$ cat src/rtl/window_feeder.sv
// Row-cache consumer: keeps the last K feature-map rows in a line buffer and
// streams K x K sliding windows (row-major) to the PE array.
`timescale 1ns/1ps
module window_feeder #(
    parameter int DATA_WIDTH  = 8,
    parameter int IF_WIDTH    = 34,
    parameter int IF_HEIGHT   = 34,
    parameter int K           = 3,
    parameter int CACHE_WIDTH = DATA_WIDTH * IF_WIDTH,
    parameter int WIN_WIDTH   = DATA_WIDTH * K * K,
    localparam int ROW_W      = (IF_HEIGHT > 1) ? $clog2(IF_HEIGHT) : 1,
    localparam int COL_W      = (IF_WIDTH > 1) ? $clog2(IF_WIDTH) : 1
) (
    input  logic                   clk,
    input  logic                   rst_n,
    input  logic                   clk_en,
    input  logic                   start,
    input  logic                   cache_empty,
    output logic                   read_cache_req,
    input  logic [CACHE_WIDTH-1:0] cache_out,
    output logic [WIN_WIDTH-1:0]   win_data,
    output logic                   win_valid,
    input  logic                   win_ready,
    output logic [ROW_W-1:0]       win_row,
    output logic [COL_W-1:0]       win_col,
    output logic                   busy,
    output logic                   frame_done,
    output logic [2:0]             dbg_state_o
);

    localparam int FILL_W = $clog2(K + 1);
    localparam logic [COL_W-1:0]  COL_LAST  = COL_W'(IF_WIDTH - K);
    localparam logic [ROW_W-1:0]  ROW_LAST  = ROW_W'(IF_HEIGHT - K);
    localparam logic [FILL_W-1:0] FILL_LAST = FILL_W'(K - 1);

    typedef enum logic [2:0] {
        IDLE       = 3'd0,
        FILL_REQ   = 3'd1,
        FILL_WAIT  = 3'd2,
        STREAM     = 3'd3,
        SLIDE_REQ  = 3'd4,
        SLIDE_WAIT = 3'd5,
        DONE       = 3'd6
    } state_t;

    state_t                  state_q, state_d;
    logic [CACHE_WIDTH-1:0]  lb_q [K];
    logic [CACHE_WIDTH-1:0]  lb_d [K];
    logic [ROW_W-1:0]        row_q, row_d;
    logic [COL_W-1:0]        col_q, col_d;
    logic [FILL_W-1:0]       fill_q, fill_d;
    logic [WIN_WIDTH-1:0]    win_q, win_d;
    logic                    valid_q, done_q;
    logic                    load_win, pop, xfer;
    logic [CACHE_WIDTH-1:0]  sh;

    // Handshake: a window moves when win_valid & win_ready are both high on an
    // enabled edge; win_data/win_valid never change while the consumer stalls.
    assign pop  = clk_en & ~cache_empty & ((state_q == FILL_REQ) | (state_q == SLIDE_REQ));
    assign xfer = clk_en & valid_q & win_ready;

    always_comb begin
        state_d  = state_q;
        row_d    = row_q;
        col_d    = col_q;
        fill_d   = fill_q;
        lb_d     = lb_q;
        load_win = 1'b0;
        case (state_q)
            IDLE: begin
                if (start) begin
                    state_d = FILL_REQ;
                    row_d   = '0;
                    col_d   = '0;
                    fill_d  = '0;
                end
            end
            FILL_REQ:  if (pop) state_d = FILL_WAIT;
            SLIDE_REQ: if (pop) state_d = SLIDE_WAIT;
            FILL_WAIT, SLIDE_WAIT: begin
                for (int i = 0; i < K - 1; i++) lb_d[i] = lb_q[i+1];
                lb_d[K-1] = cache_out;
                load_win  = 1'b1;
                if (state_q == SLIDE_WAIT) begin
                    state_d = STREAM;
                end else begin
                    fill_d  = fill_q + FILL_W'(1);
                    state_d = (fill_q == FILL_LAST) ? STREAM : FILL_REQ;
                end
            end
            STREAM: begin
                if (xfer) begin
                    load_win = 1'b1;
                    if (col_q < COL_LAST) begin
                        col_d = col_q + COL_W'(1);
                    end else if (row_q == ROW_LAST) begin
                        state_d = DONE;
                    end else begin
                        col_d   = '0;
                        row_d   = row_q + ROW_W'(1);
                        state_d = SLIDE_REQ;
                    end
                end
            end
            DONE:    state_d = IDLE;
            default: state_d = IDLE;
        endcase
    end

    // Window as it will look after this edge; element (0,0) lands in the MSBs.
    always_comb begin
        win_d = '0;
        sh    = '0;
        for (int r = 0; r < K; r++) begin
            for (int c = 0; c < K; c++) begin
                sh = lb_d[r] >> ((IF_WIDTH - 1 - (int'(col_d) + c)) * DATA_WIDTH);
                win_d[WIN_WIDTH-1-(r*K+c)*DATA_WIDTH -: DATA_WIDTH] = sh[DATA_WIDTH-1:0];
            end
        end
    end

    always_ff @(posedge clk or negedge rst_n) begin
        if (!rst_n) begin
            state_q <= IDLE;
            for (int i = 0; i < K; i++) lb_q[i] <= '0;
            row_q   <= '0;
            col_q   <= '0;
            fill_q  <= '0;
            win_q   <= '0;
            valid_q <= 1'b0;
            done_q  <= 1'b0;
        end else if (clk_en) begin
            state_q <= state_d;
            lb_q    <= lb_d;
            row_q   <= row_d;
            col_q   <= col_d;
            fill_q  <= fill_d;
            if (load_win) win_q <= win_d;
            valid_q <= (state_d == STREAM);
            done_q  <= (state_q == DONE);
        end
    end

    assign read_cache_req = pop;
    assign win_data       = win_q;
    assign win_valid      = valid_q;
    assign win_row        = row_q;
    assign win_col        = col_q;
    assign busy           = (state_q != IDLE);
    assign frame_done     = done_q;
    assign dbg_state_o    = state_q;

endmodule

$ cat config.mk
export PLATFORM = asap7
export DESIGN_NAME = window_feeder
export DESIGN_NICKNAME = d
export VERILOG_FILES = /design/src/rtl/window_feeder.sv
export SDC_FILE = /design/constraint.sdc
export NUM_CORES = 2
export LEC_CHECK = 0
export BUFFER_PORTS_ARGS = -buffer_cell BUFx3_ASAP7_75t_R
export CORE_ASPECT_RATIO = 0.8
export CORE_MARGIN = 1.2
export CORE_UTILIZATION = 55
export CORNER = TC
export CTS_BUF_LIST = BUFx2_ASAP7_75t_R
export CTS_CLUSTER_DIAMETER = 15
export DETAILED_ROUTE_END_ITERATION = 16
export PLACE_DENSITY = 0.78
export SYNTH_ARGS = -nofsm -noshare
export SYNTH_HDL_FRONTEND = slang
export SYNTH_SLANG_ARGS = --single-unit
$ cat constraint.sdc
# times in ps, capacitances in fF
create_clock -name clk -period 1280 [get_ports clk]
set_input_delay 128 -clock clk [delete_from_list [all_inputs] [get_ports clk]]
set_output_delay 128 -clock clk [all_outputs]
set_load 2 [all_outputs]
# ---- Yosys cells after proc, flatten, opt, wreduce, memory -nomap -nowiden
# Index checks and enable logic that the tools add are counted.
dict set report totals {
  rom_bits 0
  regBits 907
  out_inout_bits 91
  mem_count 0
  latchBits 0
  word_cells 81
  ramBits 0
}
dict set report op_classes {
  div_mod_pow 0
  multipliers 0
  n_eq_ne 14
  n_shift 9
  reduce_logical 8
  bitwise 6
  order_cmp 1
  addsub 8
  n_mux 25
}
# cell count
set ops {}
lappend ops {{$shr A272 B32 Y8} 9}
lappend ops {{$mux W816} 1}
lappend ops {{$mux W6} 8}
lappend ops {{$pmux W6 S2} 2}
lappend ops {{$sub A6 B7 Y8 const A} 2}
lappend ops {{$mux W3} 5}
lappend ops {{$pmux W3 S5} 1}
lappend ops {{$add A6 B1 Y6 const B} 2}
lappend ops {{$mux W2} 5}
lappend ops {{$ne A2 B2 Y1 const B} 5}
lappend ops {{$eq A3 B2 Y1 const B} 3}
lappend ops {{$eq A3 B3 Y1 const B} 3}
lappend ops {{$add A6 B1 Y7 const B} 1}
lappend ops {{$add A6 B2 Y7 const B} 1}
lappend ops {{$sub A6 B6 Y7 const A} 1}
lappend ops {{$eq A6 B5 Y1 const B} 1}
lappend ops {{$lt A6 B5 Y1 const B} 1}
lappend ops {{$reduce_and A6 Y1} 1}
lappend ops {{$and A1 B1 Y1} 4}
lappend ops {{$pmux W2 S2} 1}
lappend ops {{$reduce_and A4 Y1} 1}
lappend ops {{$reduce_bool A2 Y1} 2}
lappend ops {{$eq A3 B1 Y1 const B} 1}
lappend ops {{$logic_not A3 Y1} 1}
lappend ops {{9 further kinds} 9}

# ---- Depth between registers and ports, before layout
dict set report depth {
  word_depth 8
  depth_mapped 17
}

# ---- Worst setup path before layout
# Ideal clock, no wire load.
dict set report synth_timing {
  path_kind {in2reg}
  start {in clk_en}
  end {reg win_q[15] (netlist: win_data[15])}
  setup_slack_ps 695.2
  path_stages 14
  t_required_ps 1253.1
  setup_time_ps 26.9
  arrival_ps 557.8
  path_cell_list {BUFx2 > INVx1 > OR3x1 > OA21x2 > OA31x2 > BUFx6f > BUFx2 > BUFx2 > OR3x1 > BUFx2 > OR3x1 > AO32x1 > OR5x1 > OAI21x1}
}
dict set report synth_via {
  elab_chain_cells 7
  elab_cells_between_ends 10
}
# item line
set synth_rtl {}
lappend synth_rtl {{from (decl)} 16} ;# input logic clk_en,
lappend synth_rtl {{$and A1 B1 Y1 (2 in a row)} 60} ;# assign xfer = clk_en & valid_q & win_ready;
lappend synth_rtl {{$mux W6} 92} ;# if (xfer) begin
lappend synth_rtl {{$pmux W6 S2} 69} ;# case (state_q)
lappend synth_rtl {{$add A6 B1 Y7} 116} ;# sh = lb_d[r] >> ((IF_WIDTH - 1 - (int'(col_d) + c)) * DATA_WIDTH);
lappend synth_rtl {{$sub A6 B7 Y8} 116}
lappend synth_rtl {{$shr A272 B32 Y8} 116}
lappend synth_rtl {{to (signal assigned)} 138} ;# if (load_win) win_q <= win_d;
lappend synth_rtl {{to (decl)} 52} ;# logic [WIN_WIDTH-1:0] win_q, win_d;
# Parallel ways exist; a longest one is shown, timed or not.
# A chain may end at the register's enable or synchronous reset.

# ---- Worst setup path in the final report
dict set report layout_timing {
  start {reg state_q[0] (netlist: dbg_state_o[0])}
  end {reg win_q[17] (netlist: win_data[17])}
}
dict set report layout_via {
  elab_chain_cells 4
  elab_cells_between_ends 11
}
# item line
set layout_rtl {}
lappend layout_rtl {{from (decl)} 46} ;# state_t state_q, state_d;
lappend layout_rtl {{from (signal assigned)} 133} ;# state_q <= state_d;
lappend layout_rtl {{$eq A3 B2 Y1, or another cell as far along} 69}
lappend layout_rtl {{$pmux W6 S2 or $reduce_or A2 Y1 (tied branches)} 69}
lappend layout_rtl {{$sub A6 B6 Y7, or another cell as far along} 116}
lappend layout_rtl {{$shr A272 B32 Y8 or $reduce_and A2 Y1 (tied branches)} --}
# Parallel ways exist; a longest one is shown, timed or not.

==> out/results.txt <==
Input and output buffers added on the ports amount to 368. For the buffer depth of the longest clock path, the log shows 3. Global routing used 20.5% of the available M4 tracks. The first global-routing pass estimated 61,900 µm of wire. Among all flip-flop cells after synthesis, the most frequent one is DFFASRHQNx1_ASAP7_75t_R.

For this run, design rule violations remaining after detail routing come to 0. The area inside the core boundary came out at 2060 µm². For this run, global-route usage on M2 was measured as 46.1%.

Global routing consumed, on the M3 layer, 38.4% of the routing resources. The HPWL after detailed placement was 30,200 µm. The power per cell area is 8350 nW/µm², and the global placement routability congestion is 0.731. Final count of negative-setup-slack endpoints: 0. The via density per instance is 9.95.

For the full die area, the log shows 2290 µm². The clock root buffer was BUFx2_ASAP7_75t_R. The tools report the final non-filler cell total as 11.1k. The tools report the kind of launch point of the worst setup path as a flip-flop. Post-CTS timing repair inserted 0 buffers for setup.

Clock-pin slew was measured on the worst setup and hold paths at 31 ps. For this run the aggregate overflow at the end of global routing stands at 0. Setup repair after global routing left no endpoint under its margin. At the worst endpoint, the arrival time is 1060 ps. Number of warning messages in the yosys log: 1.

The logs give 5.41 mV for the worst voltage drop across the vdd grid and 150 for the placement row count. The first TritonRoute pass finished after 6 iterations. The post-route netlist has 35.3% of its cells at a drive strength greater than 1. After global routing, the most crowded layer is M2. The post-synthesis cell count is 9,252, and the area of placed instances is 1160 µm². The number of antenna diodes in the final layout is 0.

At the end of the flow the core is filled with cells to 60.5%. The worst min-delay path class is in2reg. The post-synthesis instance area was 1140 µm²; the post-detailed-route wirelength per cell was 4.10 µm.

The total count of max-transition violations in the final report was 347. Based on the critical path, the design can be clocked at up to 1110 MHz. The register bit total from synthesis works out to 907. The critical path class was reg2reg.

The die is 53.2 µm wide. The number of clock buffers added by TritonCTS is 167. In the finished design, the share of the clock period the worst path needs comes to 70.6%. CTS saw 907 sinks. For the worst-skew pair, the clock arrives at the later sink with an insertion delay of 181 ps. For this block, the routed nets add up to 45,700 µm of wire. The tightest hold path in the finished design has a slack of 10.3 ps.

The checks that failed: slew limit. The pin count of the biggest net entering global routing was 180; the largest fanout of any net on the critical path was 84. The cts-stage hold buffer count is 566, and the number of design-rule violations left by the first detailed-router iteration is 4,488. The total non-filler cell area in the finished layout came out at 1240 µm². From synthesis to final layout, the design area changed by 9.46%. Slowest cell on the critical path: DFFASRHQNx1_ASAP7_75t_R.

During I/O placement, the number of pins put on the boundary was 369. In this run the tightest slew margin relative to its limit is -29.8%. On the final layout, the worst clock skew is 22.1 ps. The overall die height is 43.1 µm, and the data required time at the worst endpoint is 1436 ps. The final critical path time including I/O delays and setup was 904 ps. TritonCTS built the clock tree.

The mean post-synth cell area was 0.123 µm²; the net count reported at finish was 10.8k. The slew at the pin closest to its max-slew limit is 416 ps, and the post-route setup TNS is 0 ps. Across all layers, the routed design uses 111k vias. The number of hold-slack violations in the final timing report came out at 0. For this run, the total global-route usage over all layers was measured as 22.5%. The count of cell types in the netlist was 49. The count of nets left with antenna violations once routing finished came out at 0. For the starting utilization of the core area, the log shows 55.3%.

The run gives 89.4k as the via count of the first global-routing pass. The largest stage delay on the critical path works out to 100 ps. The tools report the element type at the critical path end as a flip-flop.

Max-cap violations in this run came to 0. The analysis attributes to cell leakage a power of 919 nW. The share of flip-flops with an asynchronous set or reset is 100%. The H-tree was split into 4 levels. The sequential share of the synthesized area is 30.2%. Walking the worst path, the cells encountered are INVx4 -> OR3x1 -> BUFx3 -> BUFx10 -> BUFx24 -> BUFx24 -> BUFx3 -> AO21x1 -> OA21x2 -> NAND2x1 -> OA21x2 -> NAND2x1 -> OA211x2 -> AO21x1 -> OAI21x1 -> OA21x2 -> AO21x1. The tools report the total instance count after detailed placement as 10.1k. The run finished, with violations left. After filler insertion, the fill cell instance count of the layout stands at 10.8k.
## cell type report
type / count / area (µm²) / share of cell area, %
multi-input combinational: 7086 / 706 / 56.8
sequential: 907 / 344 / 27.6
timing repair buffer: 1243 / 109 / 8.72
tie: 907 / 39.7 / 3.19
clock buffer: 238 / 17.4 / 1.39
tap: 452 / 13.2 / 1.06
inverter: 244 / 10.8 / 0.866
clock inverter: 64 / 4.52 / 0.363
## logic make-up (layout without fill, tap and decap cells)
kind of cell              Yosys count  count (layout)  share of synthesized area (%)
buffers and inverters            1258            1789                           7.61
AOI/OAI and AO/OA                3869            3869                           37.0
and+or+nand+nor                  3208            3208                           25.0
other                               1             907                        0.00385
xor gates and xnor gates            9               9                          0.128
DFF                               907             907                           30.2
## critical path, delay by kind of cell (launching register included)
kind | cells | cell delay (ps)
AO/OA/AOI/OAI | 8 | 253
buffers and inverters | 6 | 313
flip-flops | 1 | 100
AND/OR/NAND/NOR | 3 | 72
## cell usage in the layout (no fill, tap or decap), drive strengths merged, types with 4 or more instances in the layout
master	n
BUF	1481
AO21	1268
DFFASRHQN	907
TIEHI	907
AND3	884
AND2	729
OA21	693
OA211	640
NAND2	634
AOI21	618
NOR2	374
OR3	370
INV	306
AO221	279
OAI21	154
OR2	96
AOI211	81
OR4	64
AO32	44
AND4	34
OAI22	25
OA22	16
AO22	11
AOI22	9
NOR3	8
XNOR2	8
OA31	6
OA33	6
OA222	6
NAND3	6
OR5	5
AO211	5
AND5	4
## metrics by stage
stage | setup slack [ps] | power, W
CTS | 434 | 0.00991
global placement | 367 | 0.00924
global route | 403 | 0.0104
detailed placement | 364 | 0.00931
finish | 376 | 0.0104
floorplan | 695 | 0.00795
## where the power goes
part	switching (W)	internal, W
clock network	0.000365	0.000198
logic	0.00426	0.00351
registers	0.000595	0.00146
## flip-flops by register name, indices dropped and copies added, names as in the netlist
name and count:
dbg_state_o 3, frame_done 1, win_data 72, fill_q 2, win_col 6, win_row 6, win_valid 1, lb_q 816
## layer usage
layer	up-vias	part of all wire [%]	wire [µm]
M7	-	0.020	9
M5	383	6.1	2790
M6	6	0.95	435
M3	15900	41	18700
M1	35200	-	-
M2	56900	24	11100
M4	2465	28	12600
## cell usage after synthesis, types with 4 or more instances
cell type                number  share of area, %
NAND2x1_ASAP7_75t_R         631               4.9
AO221x1_ASAP7_75t_R         279               3.6
AO22x1_ASAP7_75t_R           11              0.13
AND5x1_ASAP7_75t_R            4             0.041
BUFx2_ASAP7_75t_R           921               5.9
OA21x2_ASAP7_75t_R          693               6.2
AO211x2_ASAP7_75t_R           5              0.10
INVx1_ASAP7_75t_R           242              0.93
OA31x2_ASAP7_75t_R            6              0.12
NOR3x1_ASAP7_75t_R            8              0.11
AND2x2_ASAP7_75t_R          727               5.6
BUFx4f_ASAP7_75t_R            8             0.082
XNOR2x2_ASAP7_75t_R           7             0.099
AND3x1_ASAP7_75t_R          882               6.8
OR2x2_ASAP7_75t_R            96              0.74
OA222x2_ASAP7_75t_R           6             0.092
OA22x2_ASAP7_75t_R           16              0.21
AOI211x1_ASAP7_75t_R         81               1.2
OR5x1_ASAP7_75t_R             5             0.051
AO32x1_ASAP7_75t_R           44              0.45
NOR2x1_ASAP7_75t_R          374               2.9
OA211x2_ASAP7_75t_R         640               6.6
OR3x1_ASAP7_75t_R           370               2.8
AOI21x1_ASAP7_75t_R         618               6.3
OAI22x1_ASAP7_75t_R          25              0.32
NAND3x1_ASAP7_75t_R           6             0.085
AND4x1_ASAP7_75t_R           34              0.31
AOI22x1_ASAP7_75t_R           9              0.12
AO21x1_ASAP7_75t_R         1266               9.7
OAI21x1_ASAP7_75t_R         154               1.6
OR4x1_ASAP7_75t_R            64              0.57
BUFx6f_ASAP7_75t_R            5             0.064
OA33x2_ASAP7_75t_R            6             0.077
BUFx3_ASAP7_75t_R            80              0.62
DFFASRHQNx1_ASAP7_75t_R     907                30
## final timing paths
check                               startpoint            to  slack, ps  cells past startpoint
worst max-delay path            dbg_state_o[0]  win_data[17]        376                     17
worst min-delay path              cache_out[5]       lb_q[5]         10                      3
worst max register to register  dbg_state_o[0]  win_data[17]        376                     17
worst min register to register       lb_q[661]     lb_q[661]         56                      1
max in group asynchronous                rst_n     lb_q[127]        975                      7
min in group asynchronous                rst_n     lb_q[335]         29                      5
Note: power is estimated with default switching activity, not from simulation.
